This run uses the IHP SG13G2 PDK with a modified .lib file. The gates' delay, capacitance and power values were changed, so the results differ from those of the original IHP SG13G2. The other PDK files (.lef, .gds, wire RC) are unchanged.

`config.mk`:
```
export PLATFORM = ihp-sg13g2
export DESIGN_NAME = rf_wb_scheduler
export DESIGN_NICKNAME = d
export VERILOG_FILES = /design/src/rtl/rf_ctrl_pkg.sv /design/src/rtl/rr_arb2.sv /design/src/rtl/rf_wb_scheduler.sv
export SDC_FILE = /design/constraint.sdc
export NUM_CORES = 1
export LEC_CHECK = 0
export ABC_AREA = 1
export ABC_CLOCK_PERIOD_IN_PS = 2000
export BUFFER_PORTS_ARGS = -buffer_cell sg13g2_buf_4
export CAP_MARGIN = 25
export CORE_UTILIZATION = 45
export DETAILED_ROUTE_END_ITERATION = 10
export HOLD_SLACK_MARGIN = 0.1
export LIB_FILES = /design/modified/sg13g2_stdcell_typ_1p20V_25C.lib
export PLACE_DENSITY_LB_ADDON = 0.1
export SLEW_MARGIN = 20
export SYNTH_ARGS = -nofsm -noshare
export SYNTH_HDL_FRONTEND = slang
export SYNTH_SLANG_ARGS = --single-unit
```
`constraint.sdc`:
```
create_clock -name clk -period 2 [get_ports clk]
set_input_delay 0.2 -clock clk [delete_from_list [all_inputs] [get_ports clk]]
set_output_delay 0.2 -clock clk [all_outputs]
set_load 0.02 [all_outputs]
```
`src/rtl/rf_ctrl_pkg.sv`:
```
// Shared constants and types for the register-file control slice.
package rf_ctrl_pkg;
    localparam int RF_DATA_W   = 32;
    localparam int RF_ADDR_W   = 5;
    localparam int RF_NUM_REGS = 32;

    typedef enum logic {
        SRC_ALU = 1'b0,
        SRC_MEM = 1'b1
    } wb_src_t;
endpackage

```
`src/rtl/rr_arb2.sv`:
```
// Two-requester round-robin arbiter; the last-grant register moves only on a grant.
module rr_arb2
    import rf_ctrl_pkg::*;
(
    input  logic    clk,
    input  logic    rst,
    input  logic    req_alu,
    input  logic    req_mem,
    output logic    gnt_alu,
    output logic    gnt_mem,
    output wb_src_t rr_last
);

    always_comb begin
        gnt_alu = 1'b0;
        gnt_mem = 1'b0;
        // On contention the source that did not win last time goes first.
        gnt_alu = req_alu && (!req_mem || (rr_last == SRC_MEM));
        gnt_mem = req_mem && !gnt_alu;
    end

    always_ff @(posedge clk or posedge rst) begin
        if (rst) begin
            rr_last <= SRC_MEM;
        end else if (gnt_alu) begin
            rr_last <= SRC_ALU;
        end else if (gnt_mem) begin
            rr_last <= SRC_MEM;
        end
    end

endmodule

```
`src/rtl/rf_wb_scheduler.sv`:
```
// Write-back scheduler: shares the register-file write port between ALU and loads,
// and keeps a scoreboard of destinations with uncommitted writes.
module rf_wb_scheduler
    import rf_ctrl_pkg::*;
#(
    parameter int DATA_W = RF_DATA_W,
    parameter int ADDR_W = RF_ADDR_W
) (
    input  logic                 clk,
    input  logic                 rst,
    input  logic                 iss_valid,
    input  logic [ADDR_W-1:0]    iss_rd,
    output logic                 iss_ready,
    input  logic [ADDR_W-1:0]    rs_addr,
    input  logic [ADDR_W-1:0]    rt_addr,
    output logic                 hazard,
    input  logic                 alu_valid,
    input  logic [ADDR_W-1:0]    alu_rd,
    input  logic [DATA_W-1:0]    alu_data,
    output logic                 alu_ready,
    input  logic                 mem_valid,
    input  logic [ADDR_W-1:0]    mem_rd,
    input  logic [DATA_W-1:0]    mem_data,
    output logic                 mem_ready,
    output logic                 RegWrite,
    output logic [ADDR_W-1:0]    RD_Address,
    output logic [DATA_W-1:0]    RDdata,
    output logic [2**ADDR_W-1:0] busy_vec
);

    localparam int NUM_REGS = 2**ADDR_W;

    logic [NUM_REGS-1:0] busy;
    logic [NUM_REGS-1:0] busy_next;
    logic                gnt_alu;
    logic                gnt_mem;
    wb_src_t             rr_last;
    wb_src_t             gnt_src;
    logic [ADDR_W-1:0]   wb_rd;
    logic [DATA_W-1:0]   wb_data;

    rr_arb2 u_arb (
        .clk     (clk),
        .rst     (rst),
        .req_alu (alu_valid),
        .req_mem (mem_valid),
        .gnt_alu (gnt_alu),
        .gnt_mem (gnt_mem),
        .rr_last (rr_last)
    );

    assign alu_ready = gnt_alu;
    assign mem_ready = gnt_mem;
    assign busy_vec  = busy;

    always_comb begin
        iss_ready = !(busy[iss_rd] && (iss_rd != '0));
        hazard    = (busy[rs_addr] && (rs_addr != '0)) ||
                    (busy[rt_addr] && (rt_addr != '0));
        gnt_src   = gnt_mem ? SRC_MEM : SRC_ALU;
        wb_rd     = (gnt_src == SRC_MEM) ? mem_rd   : alu_rd;
        wb_data   = (gnt_src == SRC_MEM) ? mem_data : alu_data;
    end

    // Clear is applied after set so it wins if both hit the same register.
    always_comb begin
        busy_next = busy;
        if (iss_valid && iss_ready && (iss_rd != '0)) begin
            busy_next[iss_rd] = 1'b1;
        end
        if (RegWrite) begin
            busy_next[RD_Address] = 1'b0;
        end
        busy_next[0] = 1'b0;
    end

    always_ff @(posedge clk or posedge rst) begin
        if (rst) begin
            busy <= '0;
        end else begin
            busy <= busy_next;
        end
    end

    always_ff @(posedge clk or posedge rst) begin
        if (rst) begin
            RegWrite   <= 1'b0;
            RD_Address <= '0;
            RDdata     <= '0;
        end else if (gnt_alu || gnt_mem) begin
            RegWrite   <= (wb_rd != '0);
            RD_Address <= wb_rd;
            RDdata     <= wb_data;
        end else begin
            RegWrite   <= 1'b0;
        end
    end

    a_rr_order: assert property (@(posedge clk) disable iff (rst)
        (alu_valid && mem_valid) |-> (alu_ready == (rr_last == SRC_MEM)));

endmodule

```
`ihp-sg13g2_excerpts/config.mk`:
```
# Some lines of ihp-sg13g2/config.mk
# The design's config.mk overrides what is set with ?=.
export DONT_USE_CELLS += \
sg13g2_lgcp_1 \
sg13g2_sighold \
sg13g2_slgcp_1 \
sg13g2_dfrbp_2
export IO_PLACER_V ?= Metal2
export IO_PLACER_H ?= Metal3
export CORE_MARGIN ?= 17.5
export PLACE_DENSITY ?= 0.65
export MIN_ROUTING_LAYER    ?= Metal2
export MAX_ROUTING_LAYER    ?= Metal5
```
`ihp-sg13g2_excerpts/tech.lef`:
```
# Some lines of ihp-sg13g2/lef/sg13g2_tech.lef
LAYER Metal2
  TYPE ROUTING ;
  DIRECTION VERTICAL ;
  PITCH 0.48 ;
  WIDTH 0.20 ;
END Metal2
LAYER Metal3
  TYPE ROUTING ;
  DIRECTION HORIZONTAL ;
  PITCH 0.42 ;
  WIDTH 0.20 ;
END Metal3
LAYER Metal4
  TYPE ROUTING ;
  DIRECTION VERTICAL ;
  PITCH 0.48 ;
  WIDTH 0.20 ;
END Metal4
LAYER Metal5
  TYPE ROUTING ;
  DIRECTION HORIZONTAL ;
  PITCH 0.42 ;
  WIDTH 0.20 ;
END Metal5
# Some lines of ihp-sg13g2/lef/sg13g2_stdcell.lef
SITE CoreSite
  CLASS CORE ;
  SIZE 0.48 BY 3.78 ;
END CoreSite
```
`ihp-sg13g2_excerpts/setRC.tcl`:
```
# Some lines of ihp-sg13g2/setRC.tcl
# kohm/um and pF/um, for estimates until the routed wires are extracted.
set_layer_rc -layer Metal2 -resistance 2.53519E-03 -capacitance 1.69121E-04
set_layer_rc -layer Metal3 -resistance 1.54329E-03 -capacitance 1.82832E-04
set_layer_rc -layer Metal4 -resistance 6.31424E-04 -capacitance 1.66454E-04
set_layer_rc -layer Metal5 -resistance 6.84051E-04 -capacitance 8.57431E-05
set_wire_rc -signal -resistance 2.07259E-03 -capacitance 1.73072E-04
set_wire_rc -clock -resistance 2.48603E-03 -capacitance 1.44812E-04
```
`ihp-sg13g2_excerpts/modified/cells.lib`:
```
/* modified .lib: these are not the original PDK's values */
/* Excerpt of the modified library that the flow read. It holds, for a selection of cell families,
   the type with the most instances after synthesis of run 1. It also covers part of the worst setup
   path after synthesis of run 1. Delay tables are given for some arcs of that path, cut to the rows
   and columns near its slews and loads. Further tables are examples, with their first few index
   points only. Other cells, attributes and tables are omitted. */
/* /design/modified/sg13g2_stdcell_typ_1p20V_25C.lib (modified) */
library (sg13g2_stdcell_typ_1p20V_25C) {
  delay_model : table_lookup;
  capacitive_load_unit (1,pf);
  leakage_power_unit : "1pW";
  time_unit : "1ns";
  voltage_unit : "1V";
  nom_voltage : 1.2;
  power_lut_template (POWER_7x7ds1) {
    variable_1 : input_transition_time;
    variable_2 : total_output_net_capacitance;
  }
  lu_table_template (TIMING_DELAY_7x7ds1) {
    variable_1 : input_net_transition;
    variable_2 : total_output_net_capacitance;
  }
  power_lut_template (passive_POWER_7x1ds1) {
    variable_1 : input_transition_time;
  }
  cell (sg13g2_a22oi_1) {
    area : 10.8486;
    cell_leakage_power : 105.537;
    pin (Y) {
      direction : "output";
      function : "!((A1*A2)+(B1*B2))";
      max_capacitance : 0.3;
      timing () {
        related_pin : "A1";
        timing_sense : negative_unate;
        timing_type : combinational;
        cell_rise (TIMING_DELAY_7x7ds1) {
          index_1 ("0.0186, 0.0966, 0.174");
          index_2 ("0.001, 0.0234");
          values ( \
            "0.043801, 0.150295", \
            "0.0664427, 0.177273", \
            "0.0799069, 0.199729" \
          );
        }
      }
    }
    pin (A1) {
      direction : "input";
      capacitance : 0.00325879;
      rise_capacitance : 0.0032346;
      fall_capacitance : 0.00328298;
    }
    pin (A2) {
      direction : "input";
      capacitance : 0.00325047;
      rise_capacitance : 0.00330441;
      fall_capacitance : 0.00319655;
    }
    pin (B1) {
      direction : "input";
      capacitance : 0.00318976;
      rise_capacitance : 0.0033338;
      fall_capacitance : 0.00304573;
    }
    pin (B2) {
      direction : "input";
      capacitance : 0.00316616;
      rise_capacitance : 0.00323273;
      fall_capacitance : 0.0030996;
    }
  }
  cell (sg13g2_buf_1) {
    area : 7.2576;
    cell_leakage_power : 135.69;
    pin (X) {
      direction : "output";
      function : "A";
      max_capacitance : 0.3;
    }
    pin (A) {
      direction : "input";
      capacitance : 0.00312348;
      rise_capacitance : 0.00316397;
      fall_capacitance : 0.00308299;
    }
  }
  cell (sg13g2_buf_8) {
    area : 23.5872;
    pin (X) {
      direction : "output";
      function : "A";
      max_capacitance : 2.4;
      timing () {
        related_pin : "A";
        timing_sense : positive_unate;
        timing_type : combinational;
        cell_fall (TIMING_DELAY_7x7ds1) {
          index_1 ("0.0186, 0.0966");
          index_2 ("0.001, 0.1872");
          values ( \
            "0.0397157, 0.0810079", \
            "0.0631247, 0.105179" \
          );
        }
      }
    }
    pin (A) {
      direction : "input";
      capacitance : 0.0118208;
      rise_capacitance : 0.0120182;
      fall_capacitance : 0.0116234;
    }
  }
  cell (sg13g2_dfrbpq_1) {
    area : 48.9888;
    cell_leakage_power : 321.625;
    pin (Q) {
      direction : "output";
      function : "IQ";
      max_capacitance : 0.3;
      timing () {
        related_pin : "CLK";
        timing_sense : non_unate;
        timing_type : rising_edge;
        cell_rise (TIMING_DELAY_7x7ds1) {
          index_1 ("0.0186, 0.0966");
          index_2 ("0.001, 0.0234");
          values ( \
            "0.132865, 0.188323", \
            "0.164801, 0.220747" \
          );
        }
      }
    }
    pin (CLK) {
      direction : "input";
      capacitance : 0.0026035;
      rise_capacitance : 0.00279119;
      fall_capacitance : 0.00238453;
      internal_power () {
        rise_power (passive_POWER_7x1ds1) {
          index_1 ("0.0186, 0.0966, 0.174");
          values ( \
            "0.0109363, 0.0105539, 0.01058" \
          );
        }
      }
    }
    pin (D) {
      direction : "input";
      capacitance : 0.00133444;
      rise_capacitance : 0.00132496;
      fall_capacitance : 0.00134394;
    }
    pin (RESET_B) {
      direction : "input";
      capacitance : 0.00478146;
      rise_capacitance : 0.00479079;
      fall_capacitance : 0.00477368;
    }
    ff (IQ,IQN) {
      clear : "RESET_B'";
      clocked_on : "CLK";
      next_state : "D";
    }
  }
  cell (sg13g2_inv_1) {
    area : 5.4432;
    cell_leakage_power : 62.3732;
    pin (Y) {
      direction : "output";
      function : "!(A)";
      max_capacitance : 0.3;
      internal_power () {
        related_pin : "A";
        rise_power (POWER_7x7ds1) {
          index_1 ("0.0186, 0.0966, 0.174");
          index_2 ("0.001, 0.0234");
          values ( \
            "0.00194351, 0.00249924", \
            "0.00194294, 0.00218989", \
            "0.00217779, 0.00211859" \
          );
        }
      }
    }
    pin (A) {
      direction : "input";
      capacitance : 0.0029248;
      rise_capacitance : 0.00297758;
      fall_capacitance : 0.00287202;
    }
  }
  cell (sg13g2_inv_8) {
    area : 18.144;
    pin (Y) {
      direction : "output";
      function : "!(A)";
      max_capacitance : 2.4;
      timing () {
        related_pin : "A";
        timing_sense : negative_unate;
        timing_type : combinational;
        cell_rise (TIMING_DELAY_7x7ds1) {
          index_1 ("0.0186, 0.0966");
          index_2 ("0.001, 0.1872");
          values ( \
            "0.00914575, 0.0473916", \
            "0.0168278, 0.0711284" \
          );
        }
      }
    }
    pin (A) {
      direction : "input";
      capacitance : 0.0228997;
      rise_capacitance : 0.0233091;
      fall_capacitance : 0.0224903;
    }
  }
  cell (sg13g2_mux2_1) {
    area : 18.144;
    cell_leakage_power : 167.511;
    pin (X) {
      direction : "output";
      function : "(!S*A0)+(S*A1)";
      max_capacitance : 0.3;
      timing () {
        related_pin : "A0";
        timing_sense : positive_unate;
        timing_type : combinational;
        cell_rise (TIMING_DELAY_7x7ds1) {
          index_1 ("0.0186, 0.0966");
          index_2 ("0.001, 0.0234, 0.039");
          values ( \
            "0.06221, 0.117818, 0.152772", \
            "0.0901744, 0.146045, 0.181074" \
          );
        }
      }
    }
    pin (A0) {
      direction : "input";
      capacitance : 0.00311422;
      rise_capacitance : 0.00316177;
      fall_capacitance : 0.00306665;
    }
    pin (A1) {
      direction : "input";
      capacitance : 0.00323076;
      rise_capacitance : 0.00327813;
      fall_capacitance : 0.0031834;
    }
    pin (S) {
      direction : "input";
      capacitance : 0.00565635;
      rise_capacitance : 0.00570818;
      fall_capacitance : 0.00560451;
    }
  }
  cell (sg13g2_nand2_1) {
    area : 7.2576;
    cell_leakage_power : 105.619;
    pin (Y) {
      direction : "output";
      function : "!(A*B)";
      max_capacitance : 0.3;
      internal_power () {
        related_pin : "B";
        rise_power (POWER_7x7ds1) {
          index_1 ("0.0186, 0.0966, 0.174");
          index_2 ("0.001, 0.0234");
          values ( \
            "0.00293477, 0.00315674", \
            "0.00270525, 0.00295194", \
            "0.00288029, 0.00285916" \
          );
        }
      }
    }
    pin (A) {
      direction : "input";
      capacitance : 0.00346312;
      rise_capacitance : 0.00351317;
      fall_capacitance : 0.00341306;
    }
    pin (B) {
      direction : "input";
      capacitance : 0.00357374;
      rise_capacitance : 0.00371524;
      fall_capacitance : 0.00343224;
    }
  }
  cell (sg13g2_nand2_2) {
    area : 10.8864;
    pin (Y) {
      direction : "output";
      function : "!(A*B)";
      max_capacitance : 0.6;
      timing () {
        related_pin : "A";
        timing_sense : negative_unate;
        timing_type : combinational;
        cell_rise (TIMING_DELAY_7x7ds1) {
          index_1 ("0.0186, 0.0966, 0.174");
          index_2 ("0.001, 0.0468, 0.078");
          values ( \
            "0.0130847, 0.0554836, 0.0832422", \
            "0.024942, 0.0827853, 0.111507", \
            "0.0306712, 0.104296, 0.136418" \
          );
        }
      }
    }
    pin (A) {
      direction : "input";
      capacitance : 0.00670994;
      rise_capacitance : 0.00682106;
      fall_capacitance : 0.00659884;
    }
    pin (B) {
      direction : "input";
      capacitance : 0.00685576;
      rise_capacitance : 0.00714277;
      fall_capacitance : 0.00656874;
    }
  }
  cell (sg13g2_nor2_1) {
    area : 7.2576;
    cell_leakage_power : 55.5587;
    pin (Y) {
      direction : "output";
      function : "!(A+B)";
      max_capacitance : 0.3;
    }
    pin (A) {
      direction : "input";
      capacitance : 0.00273661;
      rise_capacitance : 0.00271096;
      fall_capacitance : 0.00276226;
    }
    pin (B) {
      direction : "input";
      capacitance : 0.00262715;
      rise_capacitance : 0.00269349;
      fall_capacitance : 0.00256081;
    }
  }
  cell (sg13g2_nor2_2) {
    area : 10.8864;
    pin (Y) {
      direction : "output";
      function : "!(A+B)";
      max_capacitance : 0.3;
      timing () {
        related_pin : "A";
        timing_sense : negative_unate;
        timing_type : combinational;
        cell_rise (TIMING_DELAY_7x7ds1) {
          index_1 ("0.0186, 0.0966");
          index_2 ("0.001, 0.0234, 0.039");
          values ( \
            "0.0236368, 0.0637218, 0.090936", \
            "0.0376369, 0.0821388, 0.109831" \
          );
        }
      }
    }
    pin (A) {
      direction : "input";
      capacitance : 0.00522299;
      rise_capacitance : 0.00518184;
      fall_capacitance : 0.00526414;
    }
    pin (B) {
      direction : "input";
      capacitance : 0.00504389;
      rise_capacitance : 0.00517601;
      fall_capacitance : 0.00491176;
    }
  }
  cell (sg13g2_nor2b_1) {
    area : 9.072;
    pin (Y) {
      direction : "output";
      function : "!(A+!B_N)";
      max_capacitance : 0.3;
      timing () {
        related_pin : "A";
        timing_sense : negative_unate;
        timing_type : combinational;
        cell_fall (TIMING_DELAY_7x7ds1) {
          index_1 ("0.0186, 0.0966");
          index_2 ("0.001, 0.0234");
          values ( \
            "0.0131189, 0.0442275", \
            "0.0258475, 0.0718728" \
          );
        }
      }
    }
    pin (A) {
      direction : "input";
      capacitance : 0.00263113;
      rise_capacitance : 0.00269764;
      fall_capacitance : 0.00256462;
    }
    pin (B_N) {
      direction : "input";
      capacitance : 0.00203934;
      rise_capacitance : 0.00206652;
      fall_capacitance : 0.00201217;
    }
  }
  cell (sg13g2_nor2b_2) {
    area : 12.7008;
    pin (Y) {
      direction : "output";
      function : "!(A+!B_N)";
      max_capacitance : 0.6;
      timing () {
        related_pin : "B_N";
        timing_sense : positive_unate;
        timing_type : combinational;
        cell_rise (TIMING_DELAY_7x7ds1) {
          index_1 ("0.0186, 0.0966");
          index_2 ("0.001, 0.0468");
          values ( \
            "0.0471344, 0.128389", \
            "0.0699504, 0.151276" \
          );
        }
      }
    }
    pin (A) {
      direction : "input";
      capacitance : 0.00510449;
      rise_capacitance : 0.00524518;
      fall_capacitance : 0.0049638;
    }
    pin (B_N) {
      direction : "input";
      capacitance : 0.00241242;
      rise_capacitance : 0.00245252;
      fall_capacitance : 0.00237233;
    }
  }
  cell (sg13g2_o21ai_1) {
    area : 9.072;
    cell_leakage_power : 110.177;
    pin (Y) {
      direction : "output";
      function : "!((A1+A2)*B1)";
      max_capacitance : 0.3;
      timing () {
        related_pin : "A1";
        timing_sense : negative_unate;
        timing_type : combinational;
        cell_rise (TIMING_DELAY_7x7ds1) {
          index_1 ("0.0186, 0.0966, 0.174");
          index_2 ("0.001, 0.0234");
          values ( \
            "0.0574837, 0.192319", \
            "0.0819995, 0.220188", \
            "0.0979402, 0.244038" \
          );
        }
      }
    }
    pin (A1) {
      direction : "input";
      capacitance : 0.0030344;
      rise_capacitance : 0.00311776;
      fall_capacitance : 0.00295103;
    }
    pin (A2) {
      direction : "input";
      capacitance : 0.00300654;
      rise_capacitance : 0.00317479;
      fall_capacitance : 0.00283829;
    }
    pin (B1) {
      direction : "input";
      capacitance : 0.00288867;
      rise_capacitance : 0.00296966;
      fall_capacitance : 0.00280768;
    }
  }
  cell (sg13g2_tielo) {
    area : 7.2576;
    cell_leakage_power : 71.153;
    pin (L_LO) {
      direction : "output";
      function : "0";
    }
  }
}
```
(results with the modified .lib)
* Word level (Yosys, flattened, before mapping)
Cells that the tools add are included.
** Storage, ports and cells
- Bits in registers :: 70
- Bits in latches :: 0
- Memory bits (writable) :: 0
- Memory bits (read-only) :: 0
- Output and inout port bits :: 74
- Logic and storage cells :: 52
- Memories kept :: 0
** Cells by class
- Add/subtract/negate cells :: 0
- $mul :: 0
- Div/mod/pow operators :: 0
- Order comparisons :: 6
- Equal/unequal tests :: 0
- Shift-type cells :: 0
- Muxes and demuxes :: 18
- Bitwise operators :: 3
- Reductions and logical operators :: 20
** Operator list (number)
- 2-to-1 mux 32 bit :: 3
- bitwise AND 32 bit :: 1
- NOT 32 bit :: 1
- OR 32 bit :: 1
- less-than comparator 5 x 6 -> 1 bit (second input constant) :: 4
- nonzero test 5 bit :: 4
- binary-select mux 1 bit (select 5 bit) :: 3
- demux 1 bit (select 5 bit) :: 2
- >= comparator 5 x 1 -> 1 bit (second input constant) :: 2
- logical AND 1 bit :: 9
- 2-to-1 mux 1 bit :: 9
- 2-to-1 mux 5 bit :: 1
- zero test 1 bit :: 3
- logical OR 1 bit :: 3
- nonzero test 2 bit :: 1

* Logic depth before layout (Yosys ltp)
Gate-level depths: netlist of run 1.
- Depth after elaboration :: 9
- Depth in mapped cells :: 17
- Gate-level depth less buffers :: 13

* Modules after synthesis
From an unflattened synthesis of run 1, not the netlist that was laid out.
** Second synthesis, totals
- Cells, all modules :: 626
- Area total of the unflattened synthesis :: 8397.6 um^2
** By module, submodules not included
- rf_wb_scheduler :: instances 1, cells an instance 616, area an instance 8272.5 um^2
- rr_arb2 :: instances 1, cells an instance 10, area an instance 125.2 um^2

* Worst setup path before layout of run 1
OpenSTA, ideal clock, no wires.
- Kind :: input port to flip-flop
- Start point :: in iss_rd[0]
- End point :: reg busy[15] (netlist: busy_vec[15])
- Data arrival time :: 811 ps
- Path slack :: 1092 ps
- Cell stages on the path :: 16
- Path buffers :: 4
- Cell sequence :: buf_16 inv_8 nor2_2 buf_8 buf_16 nand2_2 nor2b_2 nor2b_1 nor2_2 nand2_2 nor2_2 nand2_2 buf_8 nor3_2 nor2b_1 nor2b_2
** On the way
- Cells in the longest elaborated chain, start to end :: 9
- Elaborated cells between the ends (all ways) :: 16
** RTL lines
- start: declaration :: RTL line rf_wb_scheduler.sv:12 : input logic [ADDR_W-1:0] iss_rd,
- binary-select mux 1 bit (select 5 bit) :: RTL line rf_wb_scheduler.sv:57 : iss_ready = !(busy[iss_rd] && (iss_rd != '0));
- 2-to-1 mux 1 bit (not written as such) :: RTL line rf_wb_scheduler.sv:57
- logical AND 1 bit * :: RTL line rf_wb_scheduler.sv:57
- zero test 1 bit * :: RTL line rf_wb_scheduler.sv:57
- net iss_ready :: RTL line rf_wb_scheduler.sv:13 : output logic iss_ready,
- logical AND 1 bit * (2 in a row) :: RTL line rf_wb_scheduler.sv:68 : if (iss_valid && iss_ready && (iss_rd != '0)) begin
- 2-to-1 mux 32 bit * :: RTL line rf_wb_scheduler.sv:68
- bitwise AND 32 bit (no source line)
- 2-to-1 mux 32 bit * :: RTL line rf_wb_scheduler.sv:71 : if (RegWrite) begin
- net busy_next[15] :: RTL line rf_wb_scheduler.sv:34 : logic [NUM_REGS-1:0] busy_next;
- end signal: assignment :: RTL line rf_wb_scheduler.sv:81 : busy <= busy_next;
- end: declaration :: RTL line rf_wb_scheduler.sv:33 : logic [NUM_REGS-1:0] busy;
Mark *: on every way through the listed nets, which the timed path passes. The rest lies on a longest branch. The select of a mux whose other input is x is not followed.
A chain may end at the register's enable or synchronous reset.

* Final worst setup path of run 1
- Start point :: reg busy[9] (netlist: busy_vec[9])
- End point :: out hazard
** On the way
- Cells in the longest elaborated chain, start to end :: 4
- Elaborated cells between the ends (all ways) :: 7
** RTL lines
- binary-select mux 1 bit (select 5 bit), on equally long branches :: RTL line rf_wb_scheduler.sv:58, rf_wb_scheduler.sv:59
- 2-to-1 mux 1 bit, on equally long branches :: RTL line rf_wb_scheduler.sv:58, rf_wb_scheduler.sv:59
- logical AND 1 bit, on equally long branches :: RTL line rf_wb_scheduler.sv:58, rf_wb_scheduler.sv:59
- logical OR 1 bit * :: RTL line rf_wb_scheduler.sv:58 : hazard = (busy[rs_addr] && (rs_addr != '0)) ||
- end: declaration :: RTL line rf_wb_scheduler.sv:16 : output logic hazard,
Mark *: on every way between the ends. The rest lies on a longest branch, timed or not. The select of a mux whose other input is x is not followed.

* Use of the excerpt's cells after synthesis of run 1
** Cells by type
- nand2_1 :: number 113, total area 820.1 um^2
- inv_1 :: number 96, total area 522.5 um^2
- dfrbpq_1 :: number 70, total area 3429.2 um^2
- nor2_1 :: number 58, total area 420.9 um^2
- o21ai_1 :: number 42, total area 381.0 um^2
- nor2b_1 :: number 38, total area 344.7 um^2
- a22oi_1 :: number 32, total area 347.2 um^2
- nor2b_2 :: number 31, total area 393.7 um^2
- buf_1 :: number 17, total area 123.4 um^2
- nor2_2 :: number 6, total area 65.3 um^2
- nand2_2 :: number 5, total area 54.4 um^2
- buf_8 :: number 4, total area 94.3 um^2
- mux2_1 :: number 2, total area 36.3 um^2
- inv_8 :: number 1, total area 18.1 um^2
- tielo :: number 1, total area 7.3 um^2
- types not in the excerpt (11) :: number 131, total area 1495.1 um^2
- all cells :: number 647, total area 8553.7 um^2

* Cell delays on the worst setup path before layout of run 1
OpenSTA, ideal clock, no wires.
** Launch
- Kind :: input port to flip-flop
- Input arrival :: 0.2000 ns
** Arc by arc
- buf_16 :: arc A to X, edges fall to fall, input transition 0.0000 ns, fanout 10, load capacitance 0.0544 pF, cell delay 0.0402 ns
- inv_8 :: arc A to Y, edges fall to rise, input transition 0.0161 ns, fanout 6, load capacitance 0.0219 pF, cell delay 0.0131 ns
- nor2_2 :: arc B to Y, edges rise to fall, input transition 0.0104 ns, fanout 1, load capacitance 0.0116 pF, cell delay 0.0180 ns
- buf_8 :: arc A to X, edges fall to fall, input transition 0.0149 ns, fanout 7, load capacitance 0.0436 pF, cell delay 0.0481 ns
- buf_16 :: arc A to X, edges fall to fall, input transition 0.0199 ns, fanout 10, load capacitance 0.0401 pF, cell delay 0.0446 ns
- nand2_2 :: arc A to Y, edges fall to rise, input transition 0.0148 ns, fanout 1, load capacitance 0.0024 pF, cell delay 0.0138 ns
- nor2b_2 :: arc B_N to Y, edges rise to rise, input transition 0.0220 ns, fanout 1, load capacitance 0.0027 pF, cell delay 0.0511 ns
- nor2b_1 :: arc A to Y, edges rise to fall, input transition 0.0186 ns, fanout 1, load capacitance 0.0053 pF, cell delay 0.0190 ns
- nor2_2 :: arc A to Y, edges fall to rise, input transition 0.0182 ns, fanout 1, load capacitance 0.0071 pF, cell delay 0.0346 ns
- nand2_2 :: arc B to Y, edges rise to fall, input transition 0.0282 ns, fanout 1, load capacitance 0.0053 pF, cell delay 0.0294 ns
- nor2_2 :: arc A to Y, edges fall to rise, input transition 0.0192 ns, fanout 2, load capacitance 0.0268 pF, cell delay 0.0698 ns
- nand2_2 :: arc A to Y, edges rise to fall, input transition 0.0764 ns, fanout 4, load capacitance 0.0374 pF, cell delay 0.0866 ns
- buf_8 :: arc A to X, edges fall to fall, input transition 0.0800 ns, fanout 10, load capacitance 0.0486 pF, cell delay 0.0688 ns
- nor3_2 :: arc C to Y, edges fall to rise, input transition 0.0223 ns, fanout 1, load capacitance 0.0027 pF, cell delay 0.0330 ns
- nor2b_1 :: arc A to Y, edges rise to fall, input transition 0.0354 ns, fanout 1, load capacitance 0.0050 pF, cell delay 0.0219 ns
- nor2b_2 :: arc A to Y, edges fall to rise, input transition 0.0178 ns, fanout 1, load capacitance 0.0013 pF, cell delay 0.0189 ns
** End of the path
- Data arrival time :: 0.8110 ns
- Data required time :: 1.9031 ns
- Path slack :: 1.0921 ns

(results with the modified .lib)
==> impl_metrics.tcl, run 1 <==
set metrics [dict create \
    row_count 36 \
    cts_tree "built" \
    drc 0 \
    switchingPower_w 0.00139 \
    synth_compound_area_frac 0.108 \
    path_cells "a21oi_1, a21oi_1, o21ai_1, nand2_1, nand2_1, nand2_1, nand2_1, nand2_1, buf_4" \
    ctsResizeCount 0 \
    internal_power_w 0.00371 \
    cp_max_fo 5 \
    clock_tree.buffer_depth 2 \
    synth_area_mm2 0.00855 \
    clockPowerShare 0.221 \
    cp.arrival_ns 0.87 \
    slowest_stage "dfrbpq_1" \
    h-tree-depth 4 \
    drv_fanout 1 \
    worstMarginPinSlew_ns 0.483 \
    leakage_nw 597 \
    syn_inst 647 \
    grt_pass1_wl_um 36200 \
    cts_sinks 70 \
    diodes 0 \
    design_area_mm2 0.0118 \
    skew_ns 0.00656 \
    drt-total-wl_um 23400 \
    finalSetupViolCount 0 \
    die_h_um 173 \
    syn_avg_cell_area_um2 13.2 \
    synthXorXnorAreaFrac 0 \
    numCtsBuffers 17 \
    first_global_vias 5152 \
    num-fill-cells 964 \
    rsz0062_at_grt "no" \
    hpwl_um 18700 \
    antenna_found_initial 0 \
    ys_seq_area_frac 0.401 \
    fp.coreArea_mm2 0.0187 \
    violations "fanout limit" \
    vdd_drop_max_uv 7050 \
    synth_comb_area_leader "simple AND/OR/NAND/NOR gates" \
    io_buffers 166 \
    grt.overflow.total 0 \
    ys.warnings.count 1 \
    yosys.area_share.simple 0.378 \
    die-area_mm2 0.0299 \
    cts_root_buffer "buf_4" \
    cpPeakStageDelay_ns 0.24 \
    seq_power_share 0.492 \
    run_status "complete, but fails checks" \
    path_class "reg2out" \
    cpMostUsedCell "nand2_1" \
    critPathRequiredTime_ns 1.80 \
    area_growth_pct 38.5 \
    tapCellCount 0 \
    fin_crit_sh 0.536 \
    slew_violations 0 \
    setup_tns_ns 0 \
    track_usage 0.107 \
    ios 168 \
    hold_class "in2reg" \
    grt_max_degree 17 \
    dpl_cell_area_mm2 0.0109 \
    cap_viol_max_count 0 \
    powerDensity_mw_per_mm2 431 \
    drt.antenna.violating_nets 0 \
    synth.distinct_cells 26 \
    routabilityCongestion 0.573 \
    nNetsFinal 970 \
    crit_family "flip-flops" \
    syn-num-nets 741 \
    clk_pin_slew_worst_paths_ns 0.02 \
    drtPass1Iterations 4 \
    synthMuxAreaShare 0.00424 \
    fmax_mhz 933 \
    die_w_um 173 \
    vias 5005 \
    clock_latency_ns 0.23 \
    p_comb_frac 0.287 \
    crit_buf_inv 1 \
    final_hold_viol_count 0 \
    wl_per_cell_um 26.5 \
    via_per_inst 5.66 \
    drive_gt1_frac 0.291 \
    start_kind "flip-flop" \
    initialDrtViolationCount 370 \
    relSlewSlack 0.807 \
    critPathCaptureType "output pin" \
    switching_share 0.273 \
    ys_ff_latch 70 \
    period_minus_slack_ns 1.07 \
    start_util 0.458 \
]
==> layout by cell type, fill, tap and decap left out, types with 2 or more instances in the layout <==
cell | synthesis | final
buf_4 | 2 | 167
nand2_1 | 113 | 113
inv_1 | 96 | 106
dfrbpq_1 | 70 | 70
nor2_1 | 58 | 58
nor3_1 | 43 | 43
o21ai_1 | 42 | 42
buf_1 | 17 | 42
nor2b_1 | 38 | 38
a22oi_1 | 32 | 32
nor2b_2 | 31 | 31
dlygate4sd3_1 | 0 | 31
nor3_2 | 30 | 30
nand3_1 | 25 | 25
a21oi_1 | 20 | 20
buf_8 | 4 | 16
nor2_2 | 6 | 6
nand2_2 | 5 | 5
nand2b_1 | 2 | 2
mux2_1 | 2 | 2
==> registers in the layout (all words and copies together) (netlist names) <==
signal         flops
busy_vec          31
RegWrite           1
u_arb.rr_last      1
RD_Address         5
RDdata            32
==> final timing paths <==
path | depth (start not counted) | end | startpoint | slack, ns
min in group asynchronous | 2 | RDdata[26] | rst | 0.20
max in group asynchronous | 5 | busy_vec[15] | rst | 1.35
hold reg to reg | 1 | u_arb.rr_last | u_arb.rr_last | 0.26
setup reg to reg | 7 | RDdata[17] | u_arb.rr_last | 0.99
hold / removal | 3 | RDdata[2] | mem_data[2] | 0.12
setup / recovery | 9 | hazard | busy_vec[9] | 0.93
==> what timing repair did <==
action | 4_1_cts | 5_1_grt
setup buffers | 0 | 0
endpoints found under the hold margin | 31 | 0
hold buffers | 31 | 0
==> layer usage <==
layer | up-vias | global-route usage | wire length [µm]
Metal1 | 2597 | - | -
Metal2 | 2239 | 0.270 | 11800
Metal3 | 169 | 0.164 | 10400
Metal4 | 0 | 0.00722 | 1250
Metal5 | - | 0 | 0
==> final cells by class <==
type	instances	area, µm²	area share
inverter	98	548	0.0462
clock buffer	17	392	0.0331
tie	1	7.26	0.000613
sequential	70	3430	0.289
multi-input combinational	449	4200	0.354
clock inverter	10	54.4	0.00459
timing repair buffer	239	3220	0.272
==> tightest hold or removal path: cells and delay by family <==
| kind | cells | cell delay (ns) |
|---|---|---|
| buf+inv | 2 | 0.06 |
| compound gates | 1 | 0.06 |
==> power by group through the flow <==
stage	sequential [W]	clock [W]	combinational [W]
global placement	0.00253	0	0.00140
floorplan	0.00256	0	0.000634
finish	0.00251	0.00113	0.00147
detailed placement	0.00253	0	0.00143
CTS	0.00252	0.00115	0.00147
global route	0.00256	0.00120	0.00160
==> through the flow <==
stage	setup slack (ns)	util	hold WS, ns	power [W]	instances
after floorplan	1.00	-	0.243	0.00319	647
after global placement	0.803	0.583	0.248	0.00393	826
after detailed placement	0.744	0.583	0.256	0.00395	826
after CTS	0.920	0.634	0.101	0.00514	884
after global routing	0.869	0.634	0.105	0.00536	884
final	0.929	0.634	0.118	0.00511	884
==> cell usage after synthesis, drive strengths merged <==
master,instances,share of area
nand2,118,0.10
inv,98,0.064
nor3,73,0.10
dfrbpq,70,0.40
nor2b,69,0.086
nor2,64,0.057
o21ai,42,0.045
a22oi,32,0.041
buf,29,0.044
nand3,25,0.027
a21oi,20,0.021
mux2,2,0.0042
nand2b,2,0.0021
a21o,1,0.0015
nand3b,1,0.0015
tielo,1,0.00085
==> cells by family after synthesis <==
logic type             after synthesis
AND/OR/NAND/NOR                    352
multiplexers                         2
AO/OA/AOI/OAI                       95
other                                1
flip-flops                          70
buffers and inverters              127
No activity file was read; power rests on OpenSTA's default activity.
==> run 2: changes to the inputs <==
--- a/config.mk
+++ b/config.mk
@@ -6,7 +6,7 @@
 export NUM_CORES = 1
 export LEC_CHECK = 0
 export ABC_AREA = 1
-export ABC_CLOCK_PERIOD_IN_PS = 2000
+export ABC_CLOCK_PERIOD_IN_PS = 1000
 export BUFFER_PORTS_ARGS = -buffer_cell sg13g2_buf_4
 export CAP_MARGIN = 25
 export CORE_UTILIZATION = 45
==> constraint.sdc (replaced) <==
create_clock -name clk -period 1 [get_ports clk]
set_input_delay 0.1 -clock clk [delete_from_list [all_inputs] [get_ports clk]]
set_output_delay 0.1 -clock clk [all_outputs]
set_load 0.02 [all_outputs]
(results with the modified .lib)
==> impl_metrics.tcl, run 2 (synthesis results as in run 1) <==
set metrics [dict create \
    reg2reg_to "RDdata[20]" \
    fp.coreArea_mm2 0.0187 \
    internal_power_w 0.00777 \
    r2r_start "u_arb.rr_last" \
    first_global_vias 5421 \
    largest_reg_flops 32 \
    io_buffers 166 \
    critPathRequiredTime_ns 1.13 \
    clock_latency_ns 0.23 \
    cp-endpoint "RDdata[20]" \
    multi_input_area_mm2 0.00421 \
    slowest_stage "dlygate4sd3_1" \
    leakage_nw 540 \
    critPathCaptureType "flip-flop" \
    start_util 0.458 \
    final_cell_mix "buf_4 (168), nand2_1 (113), inv_1 (103)" \
    cp.arrival_ns 1.08 \
    period_minus_slack_ns 0.953 \
    path_cells "a21oi_2, buf_2, buf_2, buf_2, a22oi_1, o21ai_1, dlygate4sd3_1" \
    area_growth_pct 51.4 \
    grt_max_degree 17 \
    vdd_drop_max_uv 25700 \
    cp_max_fo 8 \
    seqCellArea_mm2 0.00345 \
    nNetsFinal 1051 \
    h-tree-depth 4 \
    cts_root_buffer "buf_4" \
    hpwl_um 19200 \
    cts_tree "built" \
    row_count 36 \
    final_hold_viol_count 0 \
    cpMostUsedCell "buf_2" \
    path_class "reg2reg" \
    num-fill-cells 896 \
    hold_class "in2reg" \
    start_kind "flip-flop" \
    switching_share 0.271 \
    drc 0 \
    via_per_inst 5.59 \
    cp.depth 7 \
    skew_ns 0.00542 \
    cap_viol_max_count 0 \
    grt_pass1_wl_um 38700 \
    seq_power_share 0.471 \
    track_usage 0.113 \
    clock_tree.buffer_depth 2 \
    setup_tns_ns 0 \
    antenna_found_initial 0 \
    fin_crit_sh 0.953 \
    switchingPower_w 0.00289 \
    die_w_um 173 \
    fmax_mhz 1050 \
    cpPeakStageDelay_ns 0.25 \
    crit_buf_inv 4 \
    die_h_um 173 \
    drtPass1Iterations 4 \
    vias 5394 \
    crit_family "buffers and inverters" \
    routabilityCongestion 0.581 \
    drv_fanout 1 \
    relSlewSlack 0.897 \
    clk_pin_slew_worst_paths_ns 0.02 \
    violations "fanout limit" \
    crit_start "u_arb.rr_last" \
    worstMarginPinSlew_ns 0.259 \
    powerDensity_mw_per_mm2 823 \
    largest_register "RDdata" \
    numCtsBuffers 17 \
    slew_violations 0 \
    diodes 0 \
    wl_per_cell_um 25.9 \
    clockPowerShare 0.212 \
    drt.antenna.violating_nets 0 \
    rrSetupSlack_ns 0.05 \
    tapCellCount 0 \
    drt-total-wl_um 25000 \
    drive_gt1_frac 0.299 \
    die-area_mm2 0.0299 \
    cts_sinks 70 \
    p_comb_frac 0.317 \
    rsz0062_at_grt "no" \
    ios 168 \
    initialDrtViolationCount 479 \
    grt.overflow.total 0 \
    reg2regPathDepth 7 \
    power.total_w 0.0107 \
    run_status "complete, but fails checks" \
    finalSetupViolCount 0 \
    final_common_cell "buf_4" \
]
run 2: changes by cell type in the layout (fill, tap and decap cells not counted):
cell	delta
buf_1	+20
nor2b_2	+1
inv_1	-3
buf_2	+11
dlygate4sd3_1	+49
dfrbpq_1	-14
a21oi_2	+2
nor2b_1	-1
a21oi_1	-2
dfrbpq_2	+14
inv_2	+3
buf_4	+1
run 2: worst register-to-register path: cells and delay by family, from the launching register on:
family / cells / stage delay [ns]
AOI/OAI and AO/OA: 3 / 0.21
buffers and inverters: 4 / 0.48
DFF: 1 / 0.16
run 2: timing repair:
item / in CTS / in global routing
setup buffers: 0 / 11
hold buffers: 78 / 2
hold endpoints to repair: 52 / 2
setup endpoints to repair: 0 / 18
resized for setup: 0 / 25
run 2: cell type report:
class                   count  share of cell area
tie cells                   1            0.000560
repair buffers            320               0.330
flip-flops and latches     70               0.267
clock inverters            10             0.00420
multi-input cells         449               0.325
inverters                  98              0.0427
clock buffers              17              0.0303
run 2: worst min path at each step:
stage | from | end | slack (ns) | cells past startpoint
finish | alu_valid | RD_Address[3] | 0.12 | 4
floorplan | mem_data[21] | RDdata[21] | 0.18 | 2
detailed placement | mem_data[26] | RDdata[26] | 0.22 | 3
global route | mem_valid | u_arb.rr_last | 0.1 | 4
CTS | alu_rd[3] | RegWrite | 0.11 | 6
global placement | mem_data[17] | RDdata[17] | 0.22 | 3
run 2: stage by stage:
stage / worst slack, ns / utilization / std cells / cell area (µm²) / hold WS [ns]
final: 0.0468 / 0.693 / 965 / 13000 / 0.118
after global routing: 0.000120 / 0.693 / 965 / 13000 / 0.0984
after CTS: 0.00281 / 0.687 / 959 / 12800 / 0.107
after detailed placement: 0.0953 / 0.595 / 854 / 11100 / 0.223
after global placement: 0.112 / 0.595 / 854 / 11100 / 0.223
after floorplan: 0.105 / - / 647 / 8550 / 0.183
run 2: power by group through the flow:
stage	registers, W	clock network (W)	logic, W
2_1_floorplan	0.00512	0	0.00127
3_3_place_gp	0.00494	0	0.00301
3_5_place_dp	0.00494	0	0.00305
4_1_cts	0.00493	0.00229	0.00338
5_1_grt	0.00509	0.00242	0.00364
6_report	0.00502	0.00226	0.00337
run 2: layer usage:
| metal | part of all wire | vias to the layer above | global-route usage | wire length [µm] |
|---|---|---|---|---|
| Metal4 | 0.046 | 0 | 0.000752 | 1140 |
| Metal1 | - | 2759 | - | - |
| Metal2 | 0.53 | 2454 | 0.305 | 13200 |
| Metal5 | 0 | - | 0 | 0 |
| Metal3 | 0.42 | 181 | 0.165 | 10600 |
==> run 3: changes to the inputs <==
--- a/config.mk
+++ b/config.mk
@@ -10,6 +10,7 @@
 export BUFFER_PORTS_ARGS = -buffer_cell sg13g2_buf_4
 export CAP_MARGIN = 25
 export CORE_UTILIZATION = 45
+export CTS_BUF_LIST = sg13g2_buf_4 sg13g2_buf_8 sg13g2_buf_16
 export DETAILED_ROUTE_END_ITERATION = 10
 export HOLD_SLACK_MARGIN = 0.1
 export LIB_FILES = /design/modified/sg13g2_stdcell_typ_1p20V_25C.lib
(results with the modified .lib)
==> impl_metrics.tcl, run 3 (synthesis results as in run 1) <==
set metrics [dict create \
    setup_tns_ns -0.00422 \
    largest_reg_flops 32 \
    diodes 0 \
    die_h_um 173 \
    drt.antenna.violating_nets 0 \
    slowest_stage "dfrbpq_2" \
    start_kind "flip-flop" \
    powerDensity_mw_per_mm2 921 \
    leakage_nw 509 \
    worstMarginPinSlew_ns 0.272 \
    r2r_start "u_arb.rr_last" \
    clock_latency_ns 0.33 \
    tapCellCount 0 \
    cpPeakStageDelay_ns 0.17 \
    start_util 0.458 \
    drc 0 \
    reg2regPathDepth 7 \
    skew_ns 0.00563 \
    place_ws_ns 0.0953 \
    row_count 36 \
    drive_gt1_frac 0.331 \
    wl_per_cell_um 25.9 \
    rrSetupSlack_ns 0.05 \
    critPathRequiredTime_ns 0.90 \
    area_growth_pct 60.0 \
    clk_pin_slew_worst_paths_ns 0.02 \
    die_w_um 173 \
    dr_wl_metal4_um 1120 \
    vias 5487 \
    drv_fanout 1 \
    seqCellArea_mm2 0.00348 \
    finalSetupViolCount 1 \
    whs_path_depth 4 \
    run_status "complete, but fails checks" \
    hp-start "alu_data[12]" \
    top_layer "Metal4" \
    antenna_found_initial 0 \
    hold_class "in2reg" \
    dpl_cell_area_mm2 0.0111 \
    path_class "reg2out" \
    final_common_cell "buf_4" \
    metal2Wirelength_um 13800 \
    reg2reg_to "RDdata[16]" \
    critPathCaptureType "output pin" \
    io_buffers 166 \
    period_minus_slack_ns 1.00 \
    violations "fanout limit, setup timing" \
    die-area_mm2 0.0299 \
    ios 168 \
    h-tree-depth 4 \
    numCtsBuffers 17 \
    cpMostUsedCell "nand2_1" \
    setup_ws_ns -0.00422 \
    cp.arrival_ns 0.90 \
    num-fill-cells 834 \
    wl_metal3_um 10700 \
    drtPass1Iterations 4 \
    power.total_w 0.0126 \
    drt-total-wl_um 25500 \
    dp.cells 854 \
    slew_violations 0 \
    cap_viol_max_count 0 \
    fin_crit_sh 1.00 \
    routabilityCongestion 0.581 \
    initialDrtViolationCount 442 \
    multi_input_area_mm2 0.00429 \
    first_global_vias 5538 \
    fmax_mhz 996 \
    grt_pass1_wl_um 39400 \
    nNetsFinal 1072 \
    hpwl_um 19200 \
    grt.overflow.total 0 \
    vdd_drop_max_uv 16700 \
    largest_register "RDdata" \
    grt_max_degree 17 \
    rsz0062_at_grt "yes" \
    clock_tree.buffer_depth 2 \
    path_cells "buf_8, inv_1, nor2_2, nor3_2, nor3_2, nor2_2, nand2_1, nand2_1, nand2_1, nand2_1, nand2_2, buf_8" \
    cts_tree "built" \
    finalNonFillerCells 986 \
    cts_root_buffer "buf_4" \
    final_cell_mix "buf_4 (166), nand2_1 (111), inv_1 (102)" \
    relSlewSlack 0.891 \
    via_per_inst 5.56 \
    fp.coreArea_mm2 0.0187 \
    final_hold_viol_count 0 \
    track_usage 0.115 \
    cts_sinks 70 \
    design_area_mm2 0.0137 \
    cp_max_fo 2 \
    min_to "RDdata[12]" \
]
[run 3: area by class of cell]
type	instances	area share
multi-input cells	449	0.313
inverters	98	0.0406
flip-flops and latches	70	0.254
tie cells	1	0.000530
clock inverters	10	0.00398
repair buffers	341	0.334
clock buffers	17	0.0541
[run 3: timing repair]
item,CTS,global route
pin swaps,5,10
setup endpoints to repair,1,25
resized for setup,34,27
endpoints found under the hold margin,88,0
setup buffers,17,11
hold buffers,88,0
[run 3: metrics by stage]
stage	util	hold slack (ns)
after floorplan	-	0.183
after global placement	0.595	0.223
after detailed placement	0.595	0.223
after CTS	0.722	0.139
after global routing	0.733	0.132
final	0.733	0.153
[run 3: power breakdown]
| part | switching (W) | internal (W) | total [W] |
|---|---|---|---|
| sequential | 0.000466 | 0.00457 | 0.00503 |
| combinational | 0.00165 | 0.00202 | 0.00367 |
| clock | 0.00113 | 0.00278 | 0.00391 |
[run 3: worst max-delay path by stage]
stage,startpoint,end,slack (ns),cells past startpoint
finish,busy_vec[14],hazard,-0.004,12
global route,busy_vec[13],hazard,-0.06,11
CTS,busy_vec[10],hazard,-0.005,11
detailed placement,iss_rd[0],busy_vec[12],0.1,15
global placement,iss_rd[4],busy_vec[15],0.11,13
floorplan,rst,RD_Address[0],0.10,1
[run 3: worst max-delay path: cells and delay by family, from the launching register on]
family                 cells  cell delay (ns)
AND/OR/NAND/NOR            9             0.28
buffers and inverters      3             0.12
flip-flops                 1             0.17
[run 3: layer usage]
| layer | global-route usage | vias to the layer above |
|---|---|---|
| Metal1 | - | 2800 |
| Metal2 | 0.305 | 2498 |
| Metal3 | 0.166 | 189 |
| Metal4 | 0.00451 | 0 |
| Metal5 | 0 | - |
